The PDK used here is ASAP7 with modified .lib files: the timing, capacitance and power values were changed, while the .lef, .gds and wire RC files are unchanged. All results below are for the modified .lib, and differ from what the original PDK gives.

$ cat config.mk
export PLATFORM = asap7
export DESIGN_NAME = hbridge_pwm_driver_flat
export DESIGN_NICKNAME = d
export VERILOG_FILES = /design/src/rtl/hbridge_pwm_driver_if.sv /design/src/rtl/hbridge_pwm_driver.sv /design/src/flat_wrapper.sv
export SDC_FILE = /design/constraint.sdc
export NUM_CORES = 1
export LEC_CHECK = 0
export ABC_CLOCK_PERIOD_IN_PS = 279
export BC_NLDM_LIB_FILES = /design/modified/asap7sc7p5t_AO_RVT_FF_nldm_211120.lib /design/modified/asap7sc7p5t_INVBUF_RVT_FF_nldm_220122.lib /design/modified/asap7sc7p5t_OA_RVT_FF_nldm_211120.lib /design/modified/asap7sc7p5t_SIMPLE_RVT_FF_nldm_211120.lib /design/modified/asap7sc7p5t_SEQ_RVT_FF_nldm_220123.lib
export BUFFER_PORTS_ARGS = -buffer_cell BUFx3_ASAP7_75t_R
export CAP_MARGIN = 20
export CORE_UTILIZATION = 50
export CORNER = BC
export DETAILED_ROUTE_END_ITERATION = 16
export PLACE_DENSITY = 0.76
export SYNTH_ARGS = -nofsm -noshare
export SYNTH_HDL_FRONTEND = slang
export SYNTH_SLANG_ARGS = --single-unit
export TNS_END_PERCENT = 10
$ cat constraint.sdc
# times in ps, capacitances in fF
create_clock -name clk -period 279 [get_ports clk]
set_clock_uncertainty 20 [all_clocks]
set_input_delay 83.7 -clock clk [delete_from_list [all_inputs] [get_ports clk]]
set_output_delay 83.7 -clock clk [all_outputs]
set_load 2 [all_outputs]
$ cat src/rtl/hbridge_pwm_driver_if.sv
// Bundle between the steering controller and the H-bridge driver: direction and
// enable commands plus speed limit in, bridge pin drives and per-channel status out.
interface hbridge_pwm_driver_if #(
    parameter int PWM_BITS = 8
);
    logic [3:0]          motor_in;
    logic [1:0]          motor_en;
    logic [PWM_BITS-1:0] duty_limit;
    logic [3:0]          hb_in;
    logic [1:0]          hb_en;
    logic [1:0]          busy;

    modport master (
        output motor_in, motor_en, duty_limit,
        input  hb_in, hb_en, busy
    );

    modport slave (
        input  motor_in, motor_en, duty_limit,
        output hb_in, hb_en, busy
    );
endinterface

$ cat src/rtl/hbridge_pwm_driver.sv
// Dual-channel L298-style H-bridge driver: break-before-make dead time on reversal,
// soft-start duty ramp, PWM speed limiting and brake/coast, with registered pin drives.
module hbridge_pwm_driver #(
    parameter int PWM_BITS    = 8,
    parameter int DEAD_CYCLES = 50,
    parameter int RAMP_DIV    = 256
) (
    input  logic                 clk,
    input  logic                 rst_n,
    hbridge_pwm_driver_if.slave  bus
);

    localparam int DEAD_W = $clog2(DEAD_CYCLES + 1);
    localparam int RAMP_W = $clog2(RAMP_DIV + 1);
    localparam logic [PWM_BITS-1:0] PWM_TOP   = {{(PWM_BITS-1){1'b1}}, 1'b0};
    localparam logic [DEAD_W-1:0]   DEAD_LOAD = DEAD_W'(DEAD_CYCLES);
    localparam logic [DEAD_W-1:0]   DEAD_LAST = DEAD_W'(1);
    localparam logic [RAMP_W-1:0]   RAMP_LAST = RAMP_W'(RAMP_DIV - 1);

    typedef enum logic [1:0] {COAST, DEAD, DRIVE, BRAKE} state_t;
    typedef enum logic [1:0] {REQ_COAST, REQ_BRAKE, REQ_DRIVE} req_t;

    logic [3:0]          in_meta, in_sync;
    logic [1:0]          en_meta, en_sync;
    logic [PWM_BITS-1:0] cnt, cnt_nxt;

    always_ff @(posedge clk or negedge rst_n) begin
        if (!rst_n) begin
            in_meta <= '0;
            in_sync <= '0;
            en_meta <= '0;
            en_sync <= '0;
            cnt     <= '0;
        end else begin
            in_meta <= bus.motor_in;
            in_sync <= in_meta;
            en_meta <= bus.motor_en;
            en_sync <= en_meta;
            cnt     <= cnt_nxt;
        end
    end

    // Period is 2^PWM_BITS-1 so a duty of all-ones is genuinely 100% on.
    assign cnt_nxt = (cnt == PWM_TOP) ? '0 : cnt + 1'b1;

    for (genvar ch = 0; ch < 2; ch++) begin : g_chan
        state_t              state, state_nxt;
        req_t                req;
        logic [1:0]          code;
        logic [1:0]          dir, dir_nxt;
        logic [DEAD_W-1:0]   dead_cnt, dead_nxt;
        logic [PWM_BITS-1:0] duty_cur, duty_nxt;
        logic [RAMP_W-1:0]   ramp_cnt, ramp_nxt;
        logic                pwm_on;
        logic [1:0]          pins_q, pins_nxt;
        logic                en_q, en_nxt;
        logic                busy_q, busy_nxt;

        assign code = in_sync[2*ch +: 2];

        always_comb begin
            if (!en_sync[ch] || code == 2'b00) begin
                req = REQ_COAST;
            end else if (code == 2'b11) begin
                req = REQ_BRAKE;
            end else begin
                req = REQ_DRIVE;
            end
        end

        always_comb begin
            state_nxt = state;
            dir_nxt   = dir;
            dead_nxt  = dead_cnt;
            duty_nxt  = '0;
            ramp_nxt  = '0;
            case (state)
                COAST: begin
                    if (req == REQ_DRIVE) begin
                        state_nxt = DEAD;
                        dir_nxt   = code;
                        dead_nxt  = DEAD_LOAD;
                    end else if (req == REQ_BRAKE) begin
                        state_nxt = BRAKE;
                    end
                end
                DEAD: begin
                    if (req == REQ_COAST) begin
                        state_nxt = COAST;
                    end else if (req == REQ_BRAKE) begin
                        state_nxt = BRAKE;
                    end else if (code != dir) begin
                        dir_nxt  = code;
                        dead_nxt = DEAD_LOAD;
                    end else if (dead_cnt <= DEAD_LAST) begin
                        state_nxt = DRIVE;
                        dead_nxt  = '0;
                    end else begin
                        dead_nxt = dead_cnt - 1'b1;
                    end
                end
                DRIVE: begin
                    if (req == REQ_COAST) begin
                        state_nxt = COAST;
                    end else if (req == REQ_BRAKE) begin
                        state_nxt = BRAKE;
                    end else if (code != dir) begin
                        state_nxt = DEAD;
                        dir_nxt   = code;
                        dead_nxt  = DEAD_LOAD;
                    end else if (bus.duty_limit < duty_cur) begin
                        duty_nxt = bus.duty_limit;
                    end else if (duty_cur < bus.duty_limit) begin
                        if (ramp_cnt == RAMP_LAST) begin
                            duty_nxt = duty_cur + 1'b1;
                        end else begin
                            duty_nxt = duty_cur;
                            ramp_nxt = ramp_cnt + 1'b1;
                        end
                    end else begin
                        duty_nxt = duty_cur;
                    end
                end
                BRAKE: begin
                    if (req == REQ_DRIVE) begin
                        state_nxt = DEAD;
                        dir_nxt   = code;
                        dead_nxt  = DEAD_LOAD;
                    end else if (req == REQ_COAST) begin
                        state_nxt = COAST;
                    end
                end
                default: state_nxt = COAST;
            endcase
        end

        // Pins are decoded from next-state values so the registered drives never glitch.
        assign pwm_on = (cnt_nxt < duty_nxt);

        always_comb begin
            pins_nxt = 2'b00;
            en_nxt   = 1'b0;
            busy_nxt = 1'b0;
            case (state_nxt)
                DEAD: busy_nxt = 1'b1;
                DRIVE: begin
                    en_nxt   = 1'b1;
                    pins_nxt = pwm_on ? dir_nxt : 2'b00;
                    busy_nxt = (duty_nxt < bus.duty_limit);
                end
                BRAKE: begin
                    en_nxt   = 1'b1;
                    pins_nxt = 2'b11;
                end
                default: ;
            endcase
        end

        always_ff @(posedge clk or negedge rst_n) begin
            if (!rst_n) begin
                state    <= COAST;
                dir      <= '0;
                dead_cnt <= '0;
                duty_cur <= '0;
                ramp_cnt <= '0;
                pins_q   <= '0;
                en_q     <= 1'b0;
                busy_q   <= 1'b0;
            end else begin
                state    <= state_nxt;
                dir      <= dir_nxt;
                dead_cnt <= dead_nxt;
                duty_cur <= duty_nxt;
                ramp_cnt <= ramp_nxt;
                pins_q   <= pins_nxt;
                en_q     <= en_nxt;
                busy_q   <= busy_nxt;
            end
        end
    end

    assign bus.hb_in = {g_chan[1].pins_q, g_chan[0].pins_q};
    assign bus.hb_en = {g_chan[1].en_q, g_chan[0].en_q};
    assign bus.busy  = {g_chan[1].busy_q, g_chan[0].busy_q};

endmodule

$ cat src/flat_wrapper.sv
// flat-port wrapper written by rule: the top's interface ports become plain ports
module hbridge_pwm_driver_flat 
#(
    parameter int PWM_BITS    = 8,
    parameter int DEAD_CYCLES = 50,
    parameter int RAMP_DIV    = 256
)
  (clk, rst_n, bus_motor_in, bus_motor_en, bus_duty_limit, bus_hb_in, bus_hb_en, bus_busy);
  hbridge_pwm_driver_if #(.PWM_BITS(PWM_BITS)) bus_i ();
  input  logic clk;
  input  logic rst_n;
  input wire logic [$bits(bus_i.motor_in)-1:0] bus_motor_in;
  input wire logic [$bits(bus_i.motor_en)-1:0] bus_motor_en;
  input wire logic [$bits(bus_i.duty_limit)-1:0] bus_duty_limit;
  output wire logic [$bits(bus_i.hb_in)-1:0] bus_hb_in;
  output wire logic [$bits(bus_i.hb_en)-1:0] bus_hb_en;
  output wire logic [$bits(bus_i.busy)-1:0] bus_busy;
  assign bus_i.motor_in = bus_motor_in;
  assign bus_i.motor_en = bus_motor_en;
  assign bus_i.duty_limit = bus_duty_limit;
  assign bus_hb_in = bus_i.hb_in;
  assign bus_hb_en = bus_i.hb_en;
  assign bus_busy = bus_i.busy;
  hbridge_pwm_driver #(.PWM_BITS(PWM_BITS), .DEAD_CYCLES(DEAD_CYCLES), .RAMP_DIV(RAMP_DIV)) u_core (.clk(clk), .rst_n(rst_n), .bus(bus_i));
endmodule
$ cat asap7_excerpts/config.mk
# Excerpt of asap7/config.mk
# A value set with ?= is a default, which the design's own settings replace.
export DONT_USE_CELLS          = *x1p*_ASAP7* *xp*_ASAP7*
export DONT_USE_CELLS          += SDF* ICG*
export IO_PLACER_H             ?= M4
export IO_PLACER_V             ?= M5
export MIN_ROUTING_LAYER       ?= M2
export MIN_CLK_ROUTING_LAYER   ?= M4
export MAX_ROUTING_LAYER       ?= M7
$ cat asap7_excerpts/tech.lef
# Excerpt of asap7/lef/asap7_tech_1x_201209.lef
LAYER M2
  TYPE ROUTING ;
  DIRECTION HORIZONTAL ;
  WIDTH 0.018 ;
  PITCH 0.045 0.036 ;
END M2
LAYER M3
  TYPE ROUTING ;
  DIRECTION VERTICAL ;
  PITCH 0.036 ;
  WIDTH 0.018 ;
END M3
LAYER M4
  TYPE ROUTING ;
  DIRECTION HORIZONTAL ;
  PITCH 0.048 ;
  WIDTH 0.024 ;
END M4
LAYER M5
  TYPE ROUTING ;
  DIRECTION VERTICAL ;
  PITCH 0.048 ;
  WIDTH 0.024 ;
END M5
LAYER M6
  TYPE ROUTING ;
  DIRECTION HORIZONTAL ;
  PITCH 0.064 ;
  WIDTH 0.032 ;
END M6
LAYER M7
  TYPE ROUTING ;
  DIRECTION VERTICAL ;
  PITCH 0.064 ;
  WIDTH 0.032 ;
  TYPE ROUTING ;
  DIRECTION VERTICAL ;
END M7
# Excerpt of asap7/lef/asap7sc7p5t_28_R_1x_220121a.lef
SITE asap7sc7p5t
  CLASS CORE ;
  SIZE 0.054 BY 0.270 ;
END asap7sc7p5t
$ cat asap7_excerpts/setRC.tcl
# Excerpt of asap7/setRC.tcl
# kohm/um and fF/um, for estimates until the routed wires are extracted.
set_layer_rc -layer M2 -resistance 4.62311E-02 -capacitance 1.84542E-01
set_layer_rc -layer M3 -resistance 3.63251E-02 -capacitance 1.53955E-01
set_layer_rc -layer M4 -resistance 2.03083E-02 -capacitance 1.89434E-01
set_layer_rc -layer M5 -resistance 1.93005E-02 -capacitance 1.71593E-01
set_layer_rc -layer M6 -resistance 1.18619E-02 -capacitance 1.76146E-01
set_layer_rc -layer M7 -resistance 1.25311E-02 -capacitance 1.47030E-01
set_wire_rc -signal -resistance 3.23151E-02 -capacitance 1.73323E-01
set_wire_rc -clock -resistance 5.13971E-02 -capacitance 1.44549E-01
$ cat asap7_excerpts/modified/cells.lib
/* modified .lib (not the original values) */
/* Excerpt of the modified library that the flow read. Cells: for some kinds of gate, the type with
   the most total area after synthesis. It also covers part of the worst setup path after layout.
   Some of that path's arcs have their delay table, with only the index points near the path's slews
   and loads. Of an arc's conditions, only those that set its delay on the path are kept. Further
   tables are examples, with their first few index points only. All files have the units and
   conditions of the first. Other cells, attributes and tables are omitted. */
/* /design/modified/asap7sc7p5t_AO_RVT_FF_nldm_211120.lib (modified) */
library (asap7sc7p5t_AO_RVT_FF_nldm_211120) {
  delay_model : table_lookup;
  capacitive_load_unit (1,ff);
  leakage_power_unit : "1pW";
  time_unit : "1ps";
  voltage_unit : "1V";
  nom_voltage : 0.77;
  lu_table_template (delay_template_7x7_x1) {
    variable_1 : input_net_transition;
    variable_2 : total_output_net_capacitance;
  }
  cell (AO211x2_ASAP7_75t_R) {
    area : 0.23328;
    pin (Y) {
      direction : output;
      function : "(A1 * A2) + (B) + (C)";
      max_capacitance : 92.16;
      timing () {
        related_pin : "C";
        timing_sense : positive_unate;
        timing_type : combinational;
        when : "(A1 * !A2 * !B)";
        cell_fall (delay_template_7x7_x1) {
          index_1 ("5, 10");
          index_2 ("1.44, 2.88");
          values ( \
            "8.82481, 10.1957", \
            "9.58677, 10.9589" \
          );
        }
      }
    }
    pin (A1) {
      direction : input;
      capacitance : 0.699328;
    }
    pin (A2) {
      direction : input;
      capacitance : 0.662679;
    }
    pin (B) {
      direction : input;
      capacitance : 0.632649;
    }
    pin (C) {
      direction : input;
      capacitance : 0.660845;
    }
  }
  cell (AO21x1_ASAP7_75t_R) {
    area : 0.08748;
    leakage_power () {
      value : 116.461;
    }
    pin (Y) {
      direction : output;
      function : "(A1 * A2) + (B)";
      max_capacitance : 46.08;
    }
    pin (A1) {
      direction : input;
      capacitance : 0.434006;
    }
    pin (A2) {
      direction : input;
      capacitance : 0.443921;
    }
    pin (B) {
      direction : input;
      capacitance : 0.444124;
    }
  }
}
/* /design/modified/asap7sc7p5t_INVBUF_RVT_FF_nldm_220122.lib (modified) */
library (asap7sc7p5t_INVBUF_RVT_FF_nldm_211120) {
  lu_table_template (delay_template_7x7_x1) {
    variable_1 : input_net_transition;
    variable_2 : total_output_net_capacitance;
  }
  cell (BUFx2_ASAP7_75t_R) {
    area : 0.0729;
    leakage_power () {
      value : 89.588;
    }
    pin (Y) {
      direction : output;
      function : "A";
      max_capacitance : 92.16;
      timing () {
        related_pin : "A";
        timing_sense : positive_unate;
        timing_type : combinational;
        cell_rise (delay_template_7x7_x1) {
          index_1 ("5, 10");
          index_2 ("1.44, 2.88, 5.76");
          values ( \
            "10.5231, 12.4196, 15.7825", \
            "11.7875, 13.6792, 17.0441" \
          );
        }
      }
    }
    pin (A) {
      direction : input;
      capacitance : 0.438552;
    }
  }
  cell (INVx1_ASAP7_75t_R) {
    area : 0.04374;
    leakage_power () {
      value : 35.2255;
    }
    pin (Y) {
      direction : output;
      function : "!A";
      max_capacitance : 46.08;
      timing () {
        related_pin : "A";
        timing_sense : negative_unate;
        timing_type : combinational;
        cell_rise (delay_template_7x7_x1) {
          index_1 ("5, 10");
          index_2 ("0.72, 1.44");
          values ( \
            "3.24328, 4.47649", \
            "4.16623, 5.52662" \
          );
        }
      }
    }
    pin (A) {
      direction : input;
      capacitance : 0.492276;
    }
  }
}
/* /design/modified/asap7sc7p5t_OA_RVT_FF_nldm_211120.lib (modified) */
library (asap7sc7p5t_OA_RVT_FF_nldm_211120) {
  lu_table_template (delay_template_7x7_x1) {
    variable_1 : input_net_transition;
    variable_2 : total_output_net_capacitance;
  }
  cell (OA21x2_ASAP7_75t_R) {
    area : 0.10206;
    leakage_power () {
      value : 104.186;
    }
    pin (Y) {
      direction : output;
      function : "(A1 * B) + (A2 * B)";
      max_capacitance : 92.16;
      timing () {
        related_pin : "A2";
        timing_sense : positive_unate;
        timing_type : combinational;
        cell_fall (delay_template_7x7_x1) {
          index_1 ("5, 10, 20");
          index_2 ("1.44, 2.88, 5.76, 11.52");
          values ( \
            "11.8236, 13.5631, 16.4496, 21.5182", \
            "12.8015, 14.5053, 17.3893, 22.4603", \
            "14.9015, 16.6135, 19.4909, 24.5441" \
          );
        }
      }
    }
    pin (A1) {
      direction : input;
      capacitance : 0.439033;
    }
    pin (A2) {
      direction : input;
      capacitance : 0.460428;
    }
    pin (B) {
      direction : input;
      capacitance : 0.451788;
    }
  }
}
/* /design/modified/asap7sc7p5t_SIMPLE_RVT_FF_nldm_211120.lib (modified) */
library (asap7sc7p5t_SIMPLE_RVT_FF_nldm_250407) {
  lu_table_template (delay_template_7x7) {
    variable_1 : input_net_transition;
    variable_2 : total_output_net_capacitance;
  }
  power_lut_template (power_template_7x7) {
    variable_1 : input_transition_time;
    variable_2 : total_output_net_capacitance;
  }
  cell (AND3x1_ASAP7_75t_R) {
    area : 0.08748;
    cell_leakage_power : 41.9135;
    leakage_power () {
      value : 41.9135;
    }
    pin (Y) {
      direction : output;
      function : "(A * B * C)";
      max_capacitance : 46.08;
      timing () {
        related_pin : "A";
        timing_sense : positive_unate;
        timing_type : combinational;
        cell_rise (delay_template_7x7) {
          index_1 ("5, 10");
          index_2 ("0.72, 1.44");
          values ( \
            "11.5448, 13.4211", \
            "12.4651, 14.331" \
          );
        }
      }
      internal_power () {
        related_pin : "C";
        rise_power (power_template_7x7) {
          index_1 ("5, 10");
          index_2 ("0.72, 1.44");
          values ( \
            "0.467141, 0.479827", \
            "0.453367, 0.465916" \
          );
        }
      }
    }
    pin (A) {
      direction : input;
      capacitance : 0.470392;
    }
    pin (B) {
      direction : input;
      capacitance : 0.440962;
    }
    pin (C) {
      direction : input;
      capacitance : 0.4647;
    }
  }
  cell (MAJx2_ASAP7_75t_R) {
    area : 0.13122;
    cell_leakage_power : 127.088;
    leakage_power () {
      value : 127.088;
    }
    pin (Y) {
      direction : output;
      function : "(A * B) + (A * C) + (B * C)";
      max_capacitance : 92.16;
      timing () {
        related_pin : "A";
        timing_sense : positive_unate;
        timing_type : combinational;
        cell_rise (delay_template_7x7) {
          index_1 ("5, 10");
          index_2 ("1.44, 2.88");
          values ( \
            "15.0712, 17.4029", \
            "16.3811, 18.7092" \
          );
        }
      }
    }
    pin (A) {
      direction : input;
      capacitance : 0.462062;
    }
    pin (B) {
      direction : input;
      capacitance : 0.87549;
    }
    pin (C) {
      direction : input;
      capacitance : 0.753942;
    }
  }
  cell (NAND2x1_ASAP7_75t_R) {
    area : 0.08748;
    cell_leakage_power : 51.8462;
    leakage_power () {
      value : 51.8462;
    }
    pin (Y) {
      direction : output;
      function : "(!A) + (!B)";
      max_capacitance : 46.08;
      timing () {
        related_pin : "A";
        timing_sense : negative_unate;
        timing_type : combinational;
        cell_rise (delay_template_7x7) {
          index_1 ("5, 10");
          index_2 ("0.72, 1.44");
          values ( \
            "4.26522, 5.36646", \
            "5.16669, 6.27451" \
          );
        }
      }
    }
    pin (A) {
      direction : input;
      capacitance : 0.852394;
    }
    pin (B) {
      direction : input;
      capacitance : 0.853634;
    }
  }
  cell (NOR2x1_ASAP7_75t_R) {
    area : 0.08748;
    cell_leakage_power : 62.3871;
    leakage_power () {
      value : 62.3871;
    }
    pin (Y) {
      direction : output;
      function : "(!A * !B)";
      max_capacitance : 46.08;
      timing () {
        related_pin : "A";
        timing_sense : negative_unate;
        timing_type : combinational;
        cell_rise (delay_template_7x7) {
          index_1 ("5, 10");
          index_2 ("0.72, 1.44");
          values ( \
            "4.59917, 5.87965", \
            "5.42528, 6.74663" \
          );
        }
      }
    }
    pin (A) {
      direction : input;
      capacitance : 0.838869;
    }
    pin (B) {
      direction : input;
      capacitance : 0.850226;
    }
  }
  cell (OR2x2_ASAP7_75t_R) {
    area : 0.08748;
    pin (Y) {
      direction : output;
      function : "(A) + (B)";
      max_capacitance : 92.16;
      timing () {
        related_pin : "A";
        timing_sense : positive_unate;
        timing_type : combinational;
        cell_fall (delay_template_7x7) {
          index_1 ("20, 40");
          index_2 ("1.44, 2.88");
          values ( \
            "19.2394, 21.5972", \
            "22.5417, 24.978" \
          );
        }
      }
    }
    pin (A) {
      direction : input;
      capacitance : 0.528189;
    }
    pin (B) {
      direction : input;
      capacitance : 0.526279;
    }
  }
  cell (OR3x1_ASAP7_75t_R) {
    area : 0.08748;
    cell_leakage_power : 49.5086;
    leakage_power () {
      value : 49.5086;
    }
    pin (Y) {
      direction : output;
      function : "(A) + (B) + (C)";
      max_capacitance : 46.08;
    }
    pin (A) {
      direction : input;
      capacitance : 0.601399;
    }
    pin (B) {
      direction : input;
      capacitance : 0.564132;
    }
    pin (C) {
      direction : input;
      capacitance : 0.594567;
    }
  }
  cell (OR5x1_ASAP7_75t_R) {
    area : 0.11664;
    pin (Y) {
      direction : output;
      function : "(A) + (B) + (C) + (D) + (E)";
      max_capacitance : 46.08;
      timing () {
        related_pin : "B";
        timing_sense : positive_unate;
        timing_type : combinational;
        cell_fall (delay_template_7x7) {
          index_1 ("5, 10");
          index_2 ("0.72, 1.44");
          values ( \
            "26.5142, 29.5664", \
            "27.4324, 30.4759" \
          );
        }
      }
    }
    pin (A) {
      direction : input;
      capacitance : 0.521953;
    }
    pin (B) {
      direction : input;
      capacitance : 0.48068;
    }
    pin (C) {
      direction : input;
      capacitance : 0.478836;
    }
    pin (D) {
      direction : input;
      capacitance : 0.47921;
    }
    pin (E) {
      direction : input;
      capacitance : 0.516717;
    }
  }
  cell (TIEHIx1_ASAP7_75t_R) {
    area : 0.04374;
    cell_leakage_power : 1.09835;
    leakage_power () {
      value : 1.09835;
    }
    pin (H) {
      direction : output;
      function : "1";
    }
  }
  cell (XOR2x2_ASAP7_75t_R) {
    area : 0.16038;
    cell_leakage_power : 148.257;
    leakage_power () {
      value : 148.257;
    }
    pin (Y) {
      direction : output;
      function : "(A * !B) + (!A * B)";
      max_capacitance : 92.16;
      timing () {
        related_pin : "A";
        timing_sense : non_unate;
        timing_type : combinational;
        cell_rise (delay_template_7x7) {
          index_1 ("5, 10, 20");
          index_2 ("1.44, 2.88");
          values ( \
            "13.8478, 15.3976", \
            "14.7275, 16.2798", \
            "16.2573, 17.8109" \
          );
        }
      }
      internal_power () {
        related_pin : "B";
        rise_power (power_template_7x7) {
          index_1 ("5, 10, 20");
          index_2 ("1.44, 2.88");
          values ( \
            "1.19456, 1.20703", \
            "1.18325, 1.19824", \
            "1.17684, 1.19091" \
          );
        }
      }
    }
    pin (A) {
      direction : input;
      capacitance : 0.816577;
    }
    pin (B) {
      direction : input;
      capacitance : 0.887027;
    }
  }
}
/* /design/modified/asap7sc7p5t_SEQ_RVT_FF_nldm_220123.lib (modified) */
library (asap7sc7p5t_SEQ_RVT_FF_nldm_220123) {
  lu_table_template (delay_template_7x7) {
    variable_1 : input_net_transition;
    variable_2 : total_output_net_capacitance;
  }
  power_lut_template (passive_power_template_7x1) {
    variable_1 : input_transition_time;
  }
  cell (DFFASRHQNx1_ASAP7_75t_R) {
    area : 0.37908;
    leakage_power () {
      value : 143.003;
    }
    pin (QN) {
      direction : output;
      function : "IQN";
      max_capacitance : 46.08;
      timing () {
        related_pin : "CLK";
        timing_sense : non_unate;
        timing_type : rising_edge;
        cell_fall (delay_template_7x7) {
          index_1 ("10, 20, 40");
          index_2 ("2.88, 5.76");
          values ( \
            "34.2891, 41.1267", \
            "36.2804, 43.1183", \
            "39.2181, 46.0615" \
          );
        }
      }
    }
    pin (CLK) {
      direction : input;
      capacitance : 0.347175;
      internal_power () {
        when : "(!D * !RESETN * !SETN * !QN)";
        rise_power (passive_power_template_7x1) {
          index_1 ("5, 10, 20");
          values ( \
            "0.49506, 0.487897, 0.480959" \
          );
        }
      }
    }
    pin (D) {
      direction : input;
      capacitance : 0.430166;
    }
    pin (RESETN) {
      direction : input;
      capacitance : 0.554007;
    }
    pin (SETN) {
      direction : input;
      capacitance : 0.803477;
    }
    ff (IQN,IQNN) {
      clear : "!SETN";
      clocked_on : "CLK";
      next_state : "!D";
      preset : "!RESETN";
    }
  }
}
(results with the modified .lib)
======== After elaboration in Yosys (flattened, before gate mapping) ========
Index checks and enable logic that the tools add are counted.
storage, ports and cells
  register bits ........................... 82
  bits of input ports ..................... 16
  output and inout port bits .............. 8
  word-level logic and storage cells ...... 184
operators by class
  $add $sub $neg .......................... 7
  magnitude comparators ................... 10
  eq/ne operators ......................... 35
  mux-type cells .......................... 93
  reduce and logical (&&, ||, !) cells .... 18
operators with widths
  kind                                                 number
  two-way mux 9 bit                                    14
  two-way mux 8 bit                                    15
  two-way mux 6 bit                                    16
  two-way mux 2 bit                                    36
  < comparator 8 bit                                   8
  case mux 6 bit (3 select lines)                      2
  adder 8 x 1 -> 8 bit, second input constant          3
  equality test 2 bit, second input constant           12
  adder 9 x 1 -> 9 bit, second input constant          2
  equality test 9 x 8 -> 1 bit, second input constant  2
  != test 2 bit, second input constant                 8
  case mux 2 bit (2 select lines)                      4
  case mux 2 bit (4 select lines)                      2
  equality test 2 x 1 -> 1 bit, second input constant  6
  <= comparator 6 x 1 -> 1 bit, second input constant  2
  logical NOT 2 bit                                    6
  AND reduction 6 bit                                  2
  OR reduction 2 bit                                   6
  subtractor 6 x 1 -> 6 bit, second input constant     2
  equality test 8 bit, second input constant           1
  != test 2 x 1 -> 1 bit, second input constant        4
  != test 2 bit                                        2
  case mux 1 bit (2 select lines)                      2
  logical NOT 1 bit                                    2
  other kinds (2)                                      4

======== Depth between registers and ports, before layout ========
  depth in word-level cells ............... 11
  mapped depth ............................ 14
  depth with buffers taken out ............ 9

======== Worst setup path before layout ========
OpenSTA, ideal clock, no wires.
  path kind ............................... input port to flip-flop
  from .................................... input port bus_duty_limit[7]
  to ...................................... register u_core.g_chan[1].pins_q[0]
  setup time .............................. 3.2 ps
  arrival ................................. 266.7 ps
  data required time ...................... 255.8 ps
  path slack .............................. -10.9 ps
  stages .................................. 14
  buffers on the path ..................... 5
  path through ............................ BUFx3 > XOR2x2 > AND4x1 > BUFx3 > AOI221x1 > AND3x1 > BUFx4f > OA211x2 > BUFx3 > AO32x1 > OR5x1 > AO21x1 > AO32x1 > BUFx3
between the ends
  cells in the longest elaborated chain, start to end .. 10
  elaborated cells between the ends (all ways) .. 11
  those cells by class .................... 3 x order compare; 8 x mux
RTL lines
  item                                 RTL line                   text
  start, declared                      flat_wrapper.sv:14         input wire logic [$bits(bus_i.duty_limit)-1:0] bus_duty_limit;
  < comparator 8 bit                   hbridge_pwm_driver.sv:113  end else if (duty_cur < bus.duty_limit) begin
  two-way mux 8 bit                    hbridge_pwm_driver.sv:113
  two-way mux 8 bit (*)                hbridge_pwm_driver.sv:111  end else if (bus.duty_limit < duty_cur) begin
  two-way mux 8 bit (*)                hbridge_pwm_driver.sv:107  end else if (code != dir) begin
  two-way mux 8 bit (*)                hbridge_pwm_driver.sv:105  end else if (req == REQ_BRAKE) begin
  two-way mux 8 bit (*)                hbridge_pwm_driver.sv:103  if (req == REQ_COAST) begin
  two-way mux 8 bit (*)                hbridge_pwm_driver.sv:77   case (state)
  via u_core.g_chan[1].duty_nxt[6]     hbridge_pwm_driver.sv:52   logic [PWM_BITS-1:0] duty_cur, duty_nxt;
  < comparator 8 bit (*)               hbridge_pwm_driver.sv:138  assign pwm_on = (cnt_nxt < duty_nxt);
  two-way mux 2 bit (*)                hbridge_pwm_driver.sv:148  pins_nxt = pwm_on ? dir_nxt : 2'b00;
  case mux 2 bit (2 select lines) (*)  hbridge_pwm_driver.sv:144  case (state_nxt)
  via u_core.g_chan[1].pins_nxt[0]     hbridge_pwm_driver.sv:55   logic [1:0] pins_q, pins_nxt;
  end signal, assigned                 hbridge_pwm_driver.sv:175  pins_q <= pins_nxt;
  end, declared                        hbridge_pwm_driver.sv:55
The timed path passes the listed nets; every way through them passes the cells marked *.
A chain may end at the register's enable or synchronous reset.

======== Final worst setup path ========
  from .................................... register u_core.g_chan[0].ramp_cnt[0]
  to ...................................... register u_core.g_chan[0].pins_q[1]
between the ends
  cells in the longest elaborated chain, start to end .. 11
RTL lines
  item                              RTL line                   text
  start, declared                   hbridge_pwm_driver.sv:53   logic [RAMP_W-1:0] ramp_cnt, ramp_nxt;
  start signal, assigned            hbridge_pwm_driver.sv:174  ramp_cnt <= ramp_nxt;
  equality test 9 x 8 -> 1 bit      hbridge_pwm_driver.sv:114  if (ramp_cnt == RAMP_LAST) begin
  two-way mux 8 bit                 hbridge_pwm_driver.sv:114
  two-way mux 8 bit                 hbridge_pwm_driver.sv:113
  two-way mux 8 bit                 hbridge_pwm_driver.sv:111
  two-way mux 8 bit                 hbridge_pwm_driver.sv:107
  two-way mux 8 bit                 hbridge_pwm_driver.sv:105
  two-way mux 8 bit                 hbridge_pwm_driver.sv:103
  two-way mux 8 bit                 hbridge_pwm_driver.sv:77
  < comparator 8 bit                hbridge_pwm_driver.sv:138
  two-way mux 2 bit                 hbridge_pwm_driver.sv:148
  case mux 2 bit (2 select lines)   hbridge_pwm_driver.sv:144
  via u_core.g_chan[0].pins_nxt[1]  hbridge_pwm_driver.sv:55
  end signal, assigned              hbridge_pwm_driver.sv:175
  end, declared                     hbridge_pwm_driver.sv:55
The timed path passes the listed nets, and every way through them passes these cells.

======== Use of the excerpt's cells after synthesis ========
cells by type
  cell                           number  total area (um2)
  DFFASRHQNx1                    80      30.326
  XOR2x2                         25      4.010
  AND3x1                         39      3.412
  AO21x1                         39      3.412
  INVx1                          59      2.581
  BUFx2                          34      2.479
  OA21x2                         24      2.449
  NAND2x1                        22      1.925
  NOR2x1                         22      1.925
  OR3x1                          22      1.925
  OR5x1                          13      1.516
  OR2x2                          15      1.312
  MAJx2                          9       1.181
  AO211x2                        4       0.933
  TIEHIx1                        1       0.044
  types not in the excerpt (26)  189     23.036
  all cells                      597     82.464

======== Slew, load and delay along the final worst setup path ========
Extracted parasitics: loads include the wires, and delays are computed at the effective capacitance, not at the whole load.
start of the path
  path kind ............................... flip-flop to flip-flop
  clock arrival at the launching flip-flop .. 35.8 ps
arc by arc
  cell         timing arc  edge in and out  wire delay to the input (ps)  input slew (ps)  fanout  load capacitance (fF)  cell delay (ps)
  DFFASRHQNx1  CLK->QN     rise->fall       0.0                           12.1             5       3.80                   36.7
  OR4x2        D->Y        fall->fall       0.4                           23.3             8       5.96                   40.9
  OR2x2        A->Y        fall->fall       1.2                           24.2             4       2.62                   21.8
  OR5x1        D->Y        fall->fall       0.1                           10.8             1       0.51                   29.9
  OA21x2       A2->Y       fall->fall       0.0                           9.8              4       2.98                   14.5
  OA211x2      A2->Y       fall->fall       0.3                           8.6              1       0.72                   15.2
  AO211x2      C->Y        fall->fall       0.1                           6.5              2       1.38                   8.9
  OR4x1        A->Y        fall->fall       0.2                           4.3              1       0.69                   20.6
  OR5x1        B->Y        fall->fall       0.1                           9.2              2       1.04                   28.6
  AO21x2       A1->Y       fall->fall       0.1                           12.5             1       0.51                   9.9
end of the path
  arrival ................................. 265.4 ps
  data required time ...................... 292.8 ps
  path slack .............................. 27.4 ps

(results with the modified .lib)
==> flow_metrics.tcl <==
set metrics [dict create \
    dp.cells 771 \
    area_growth_syn_to_layout_pct 10.94 \
    clockPowerShare 0.338 \
    setup_tns_ps 0 \
    gp_congestion 0.5934 \
    synth_compound_area_frac 0.2350 \
    die_x_um 14.84 \
    wl_m3_um 778 \
    grt_pass1_vias 5278 \
    reg2reg_from "u_core.g_chan[0].ramp_cnt[0]" \
    drive_gt1_frac 0.3209 \
    status "completed" \
    fin_util 0.5633 \
    portBuffers 23 \
    syn_avg_cell_area_sq_um 0.1381 \
    cts_buffers 9 \
    arrival_ps 265 \
    layout_worst_path_cycle_share 0.9018 \
    drtAntennaViolNets 0 \
    ys_top_cells_by_area "DFFASRHQNx1, XOR2x2, AND3x1, AO21x1, AND2x2" \
    grt_overflow_total 0 \
    maxCapViolCount 0 \
    power_density_mw_per_mm2 10390 \
    grt_use_total 0.08361 \
    hp-start "u_core.in_meta[1]" \
    ios 24 \
    rows 47 \
    cts.repair.resized 0 \
    layout_setup_ws_ps 27.41 \
    start_util 0.5078 \
    drt-m2-wl_um 601 \
    yosysTopAreaCellShare 0.3678 \
    fmax_mhz 3975 \
    synthCells 597 \
    worstPathRequired_ps 293 \
    synth_seq_cells 80 \
    p_int_uw 748.3 \
    synthAdderAreaFrac 0.01432 \
    num_antenna_cells 0 \
    synth_area_sq_um 82.46 \
    clock-sinks 80 \
    clock-root-buffer "BUFx4" \
    route.detailed.wl_per_inst_um 1.939 \
    peakVddDrop_mv 3.158 \
    end_kind "flip-flop" \
    dieArea_sq_um 220.3 \
    synth_ff_type "DFFASRHQNx1" \
    grt_max_degree 81 \
    tightest_slew_ps 141.3 \
    combPwrFrac 0.172 \
    finalSetupViolCount 0 \
    synth-simple-area-share 0.2327 \
    cp-startpoint "u_core.g_chan[0].ramp_cnt[0]" \
    drc 0 \
    cp_max_fo 8 \
    cts_htree_levels 3 \
    synth-async-reset-ratio 1.000 \
    synth_comb_area_leader "compound AO/OA/AOI/OAI gates" \
    setup.worst_path.class "flip-flop to flip-flop" \
    netlist-cell-type-count 41 \
    yosysSeqAreaShare 0.3678 \
    final_cells 789 \
    coreArea_sq_um 162.4 \
    routed_wl_mm 1.530 \
    place_ws_ps -2.247 \
    leakage_uw 0.04497 \
    hold_viol 0 \
    slew_headroom 0.5585 \
    synth.most_common_cell "DFFASRHQNx1" \
    die_y_um 14.84 \
    grt_first_pass_wirelength_mm 2.444 \
    m4WireLength_um 121 \
    clkTransAtPathRegs_ps 12 \
    drtIter0Drc 184 \
    p_sw_uw 201.9 \
    hpwl_mm 1.166 \
    ys.warnings.count 1 \
    vias 5817 \
    hold_path_class "flip-flop to flip-flop" \
    yosysTopAreaCell "DFFASRHQNx1" \
    reg2reg_setup_slack_ps 27 \
    rsz0062_at_grt "no" \
    nets 706 \
    drtPass1Iterations 4 \
    sequentialPowerShare 0.489 \
    finalCriticalPeriod_ps 251.6 \
    p_sw_frac 0.2125 \
    synth_common_cells "DFFASRHQNx1, INVx1, AND3x1, AO21x1, AND2x2" \
    startpoint_type "flip-flop" \
    via_per_inst 7.373 \
    drv_slew 0 \
    cts_buffer_depth 2 \
    synth_xor_area_frac 0.07001 \
    tritoncts "done" \
    insertion_delay_ps 37 \
]
[worst max-delay path: stages (launching register included)]
cell	delay, ps
DFFASRHQNx1	37
OR4x2	41
OR2x2	22
OR5x1	30
OA21x2	14
OA211x2	15
AO211x2	9
OR4x1	21
OR5x1	29
AO21x2	10
[power by group through the flow]
stage / Combinational (uW) / Clock [uW] / Sequential, uW
after floorplan: 141 / 0 / 471
after global placement: 160 / 0 / 474
after detailed placement: 162 / 0 / 475
after CTS: 163 / 326 / 465
after global routing: 171 / 339 / 466
final: 164 / 321 / 465
[flip-flops by register name, summed over array words and instances (netlist names), 4 cells and up]
signal,count
u_core.g_chan.duty_cur,16
u_core.cnt,8
u_core.in_sync,4
u_core.g_chan.dir,4
u_core.g_chan.ramp_cnt,18
u_core.g_chan.pins_q,4
u_core.g_chan.dead_cnt,12
u_core.in_meta,4
[through the flow]
step	hold WS, ps	instance area, sq um	total power [uW]
after floorplan	-0.09176	86.59	611.7
after global placement	-0.04514	89.32	633.8
after detailed placement	0.1867	89.32	636.5
after CTS	0.3652	91.49	953.6
after global routing	0.5995	91.49	975.7
final	0.2584	91.49	950.2
[logic make-up (layout without fill, tap and decap cells)]
kind of cell	after synthesis	count (layout)
compound gates	156	156
xor+xnor	36	36
fa+ha+maj	9	9
buf+inv	109	128
flops	80	80
other cells	1	80
simple gates	206	206
[worst paths after layout]
path | to | depth (start not counted)
hold / removal | u_core.in_sync[1] | 1
max in group asynchronous | u_core.g_chan[1].ramp_cnt[8] | 1
min in group asynchronous | u_core.g_chan[0].dead_cnt[3] | 1
setup reg to reg | u_core.g_chan[0].pins_q[1] | 9
setup / recovery | u_core.g_chan[0].pins_q[1] | 9
hold reg to reg | u_core.in_sync[1] | 1
[layout by cell type (no fill, tap or decap), drive strengths merged]
cell       netlist  routed
AND2            38      38
AND3            39      39
AND4            10      10
AND5             2       2
AO21            41      41
AO211            4       4
AO22             4       4
AO221            5       5
AO31             5       5
AO32             8       8
AOI21           12      12
AOI211           7       7
AOI22            4       4
AOI221           3       3
BUF             50      66
DFFASRHQN       80      80
INV             59      62
MAJ              9       9
NAND2           22      22
NAND3            3       3
NOR2            22      22
NOR3             1       1
OA21            24      24
OA211           11      11
OA22             4       4
OA222            1       1
OA31             3       3
OAI21           14      14
OAI22            6       6
OR2             15      15
OR3             22      22
OR4             19      19
OR5             13      13
TIEHI            1      80
XNOR2           11      11
XOR2            25      25
[final cells by class]
class / count / area [sq um]
clock buffers: 13 / 1.793
multi-input cells: 407 / 45.59
repair buffers: 53 / 4.724
flip-flops and latches: 80 / 30.33
tie cells: 80 / 3.499
inverters: 59 / 2.581
fillers: 859 / 70.92
clock inverters: 3 / 0.2333
well taps: 94 / 2.741
[routing by layer]
| metal | track usage | part of all wire |
|---|---|---|
| M3 | 0.1692 | 0.51 |
| M6 | 0 | 0 |
| M2 | 0.1979 | 0.39 |
| M7 | 0 | 0 |
| M5 | 0.02238 | 0.018 |
| M4 | 0.01763 | 0.079 |
[what timing repair did]
action	CTS	global route
hold endpoints to repair	2	0
hold buffers	2	0
endpoints found under the setup margin	0	0
setup buffers	0	0
Power figures use the tool's default switching activity.
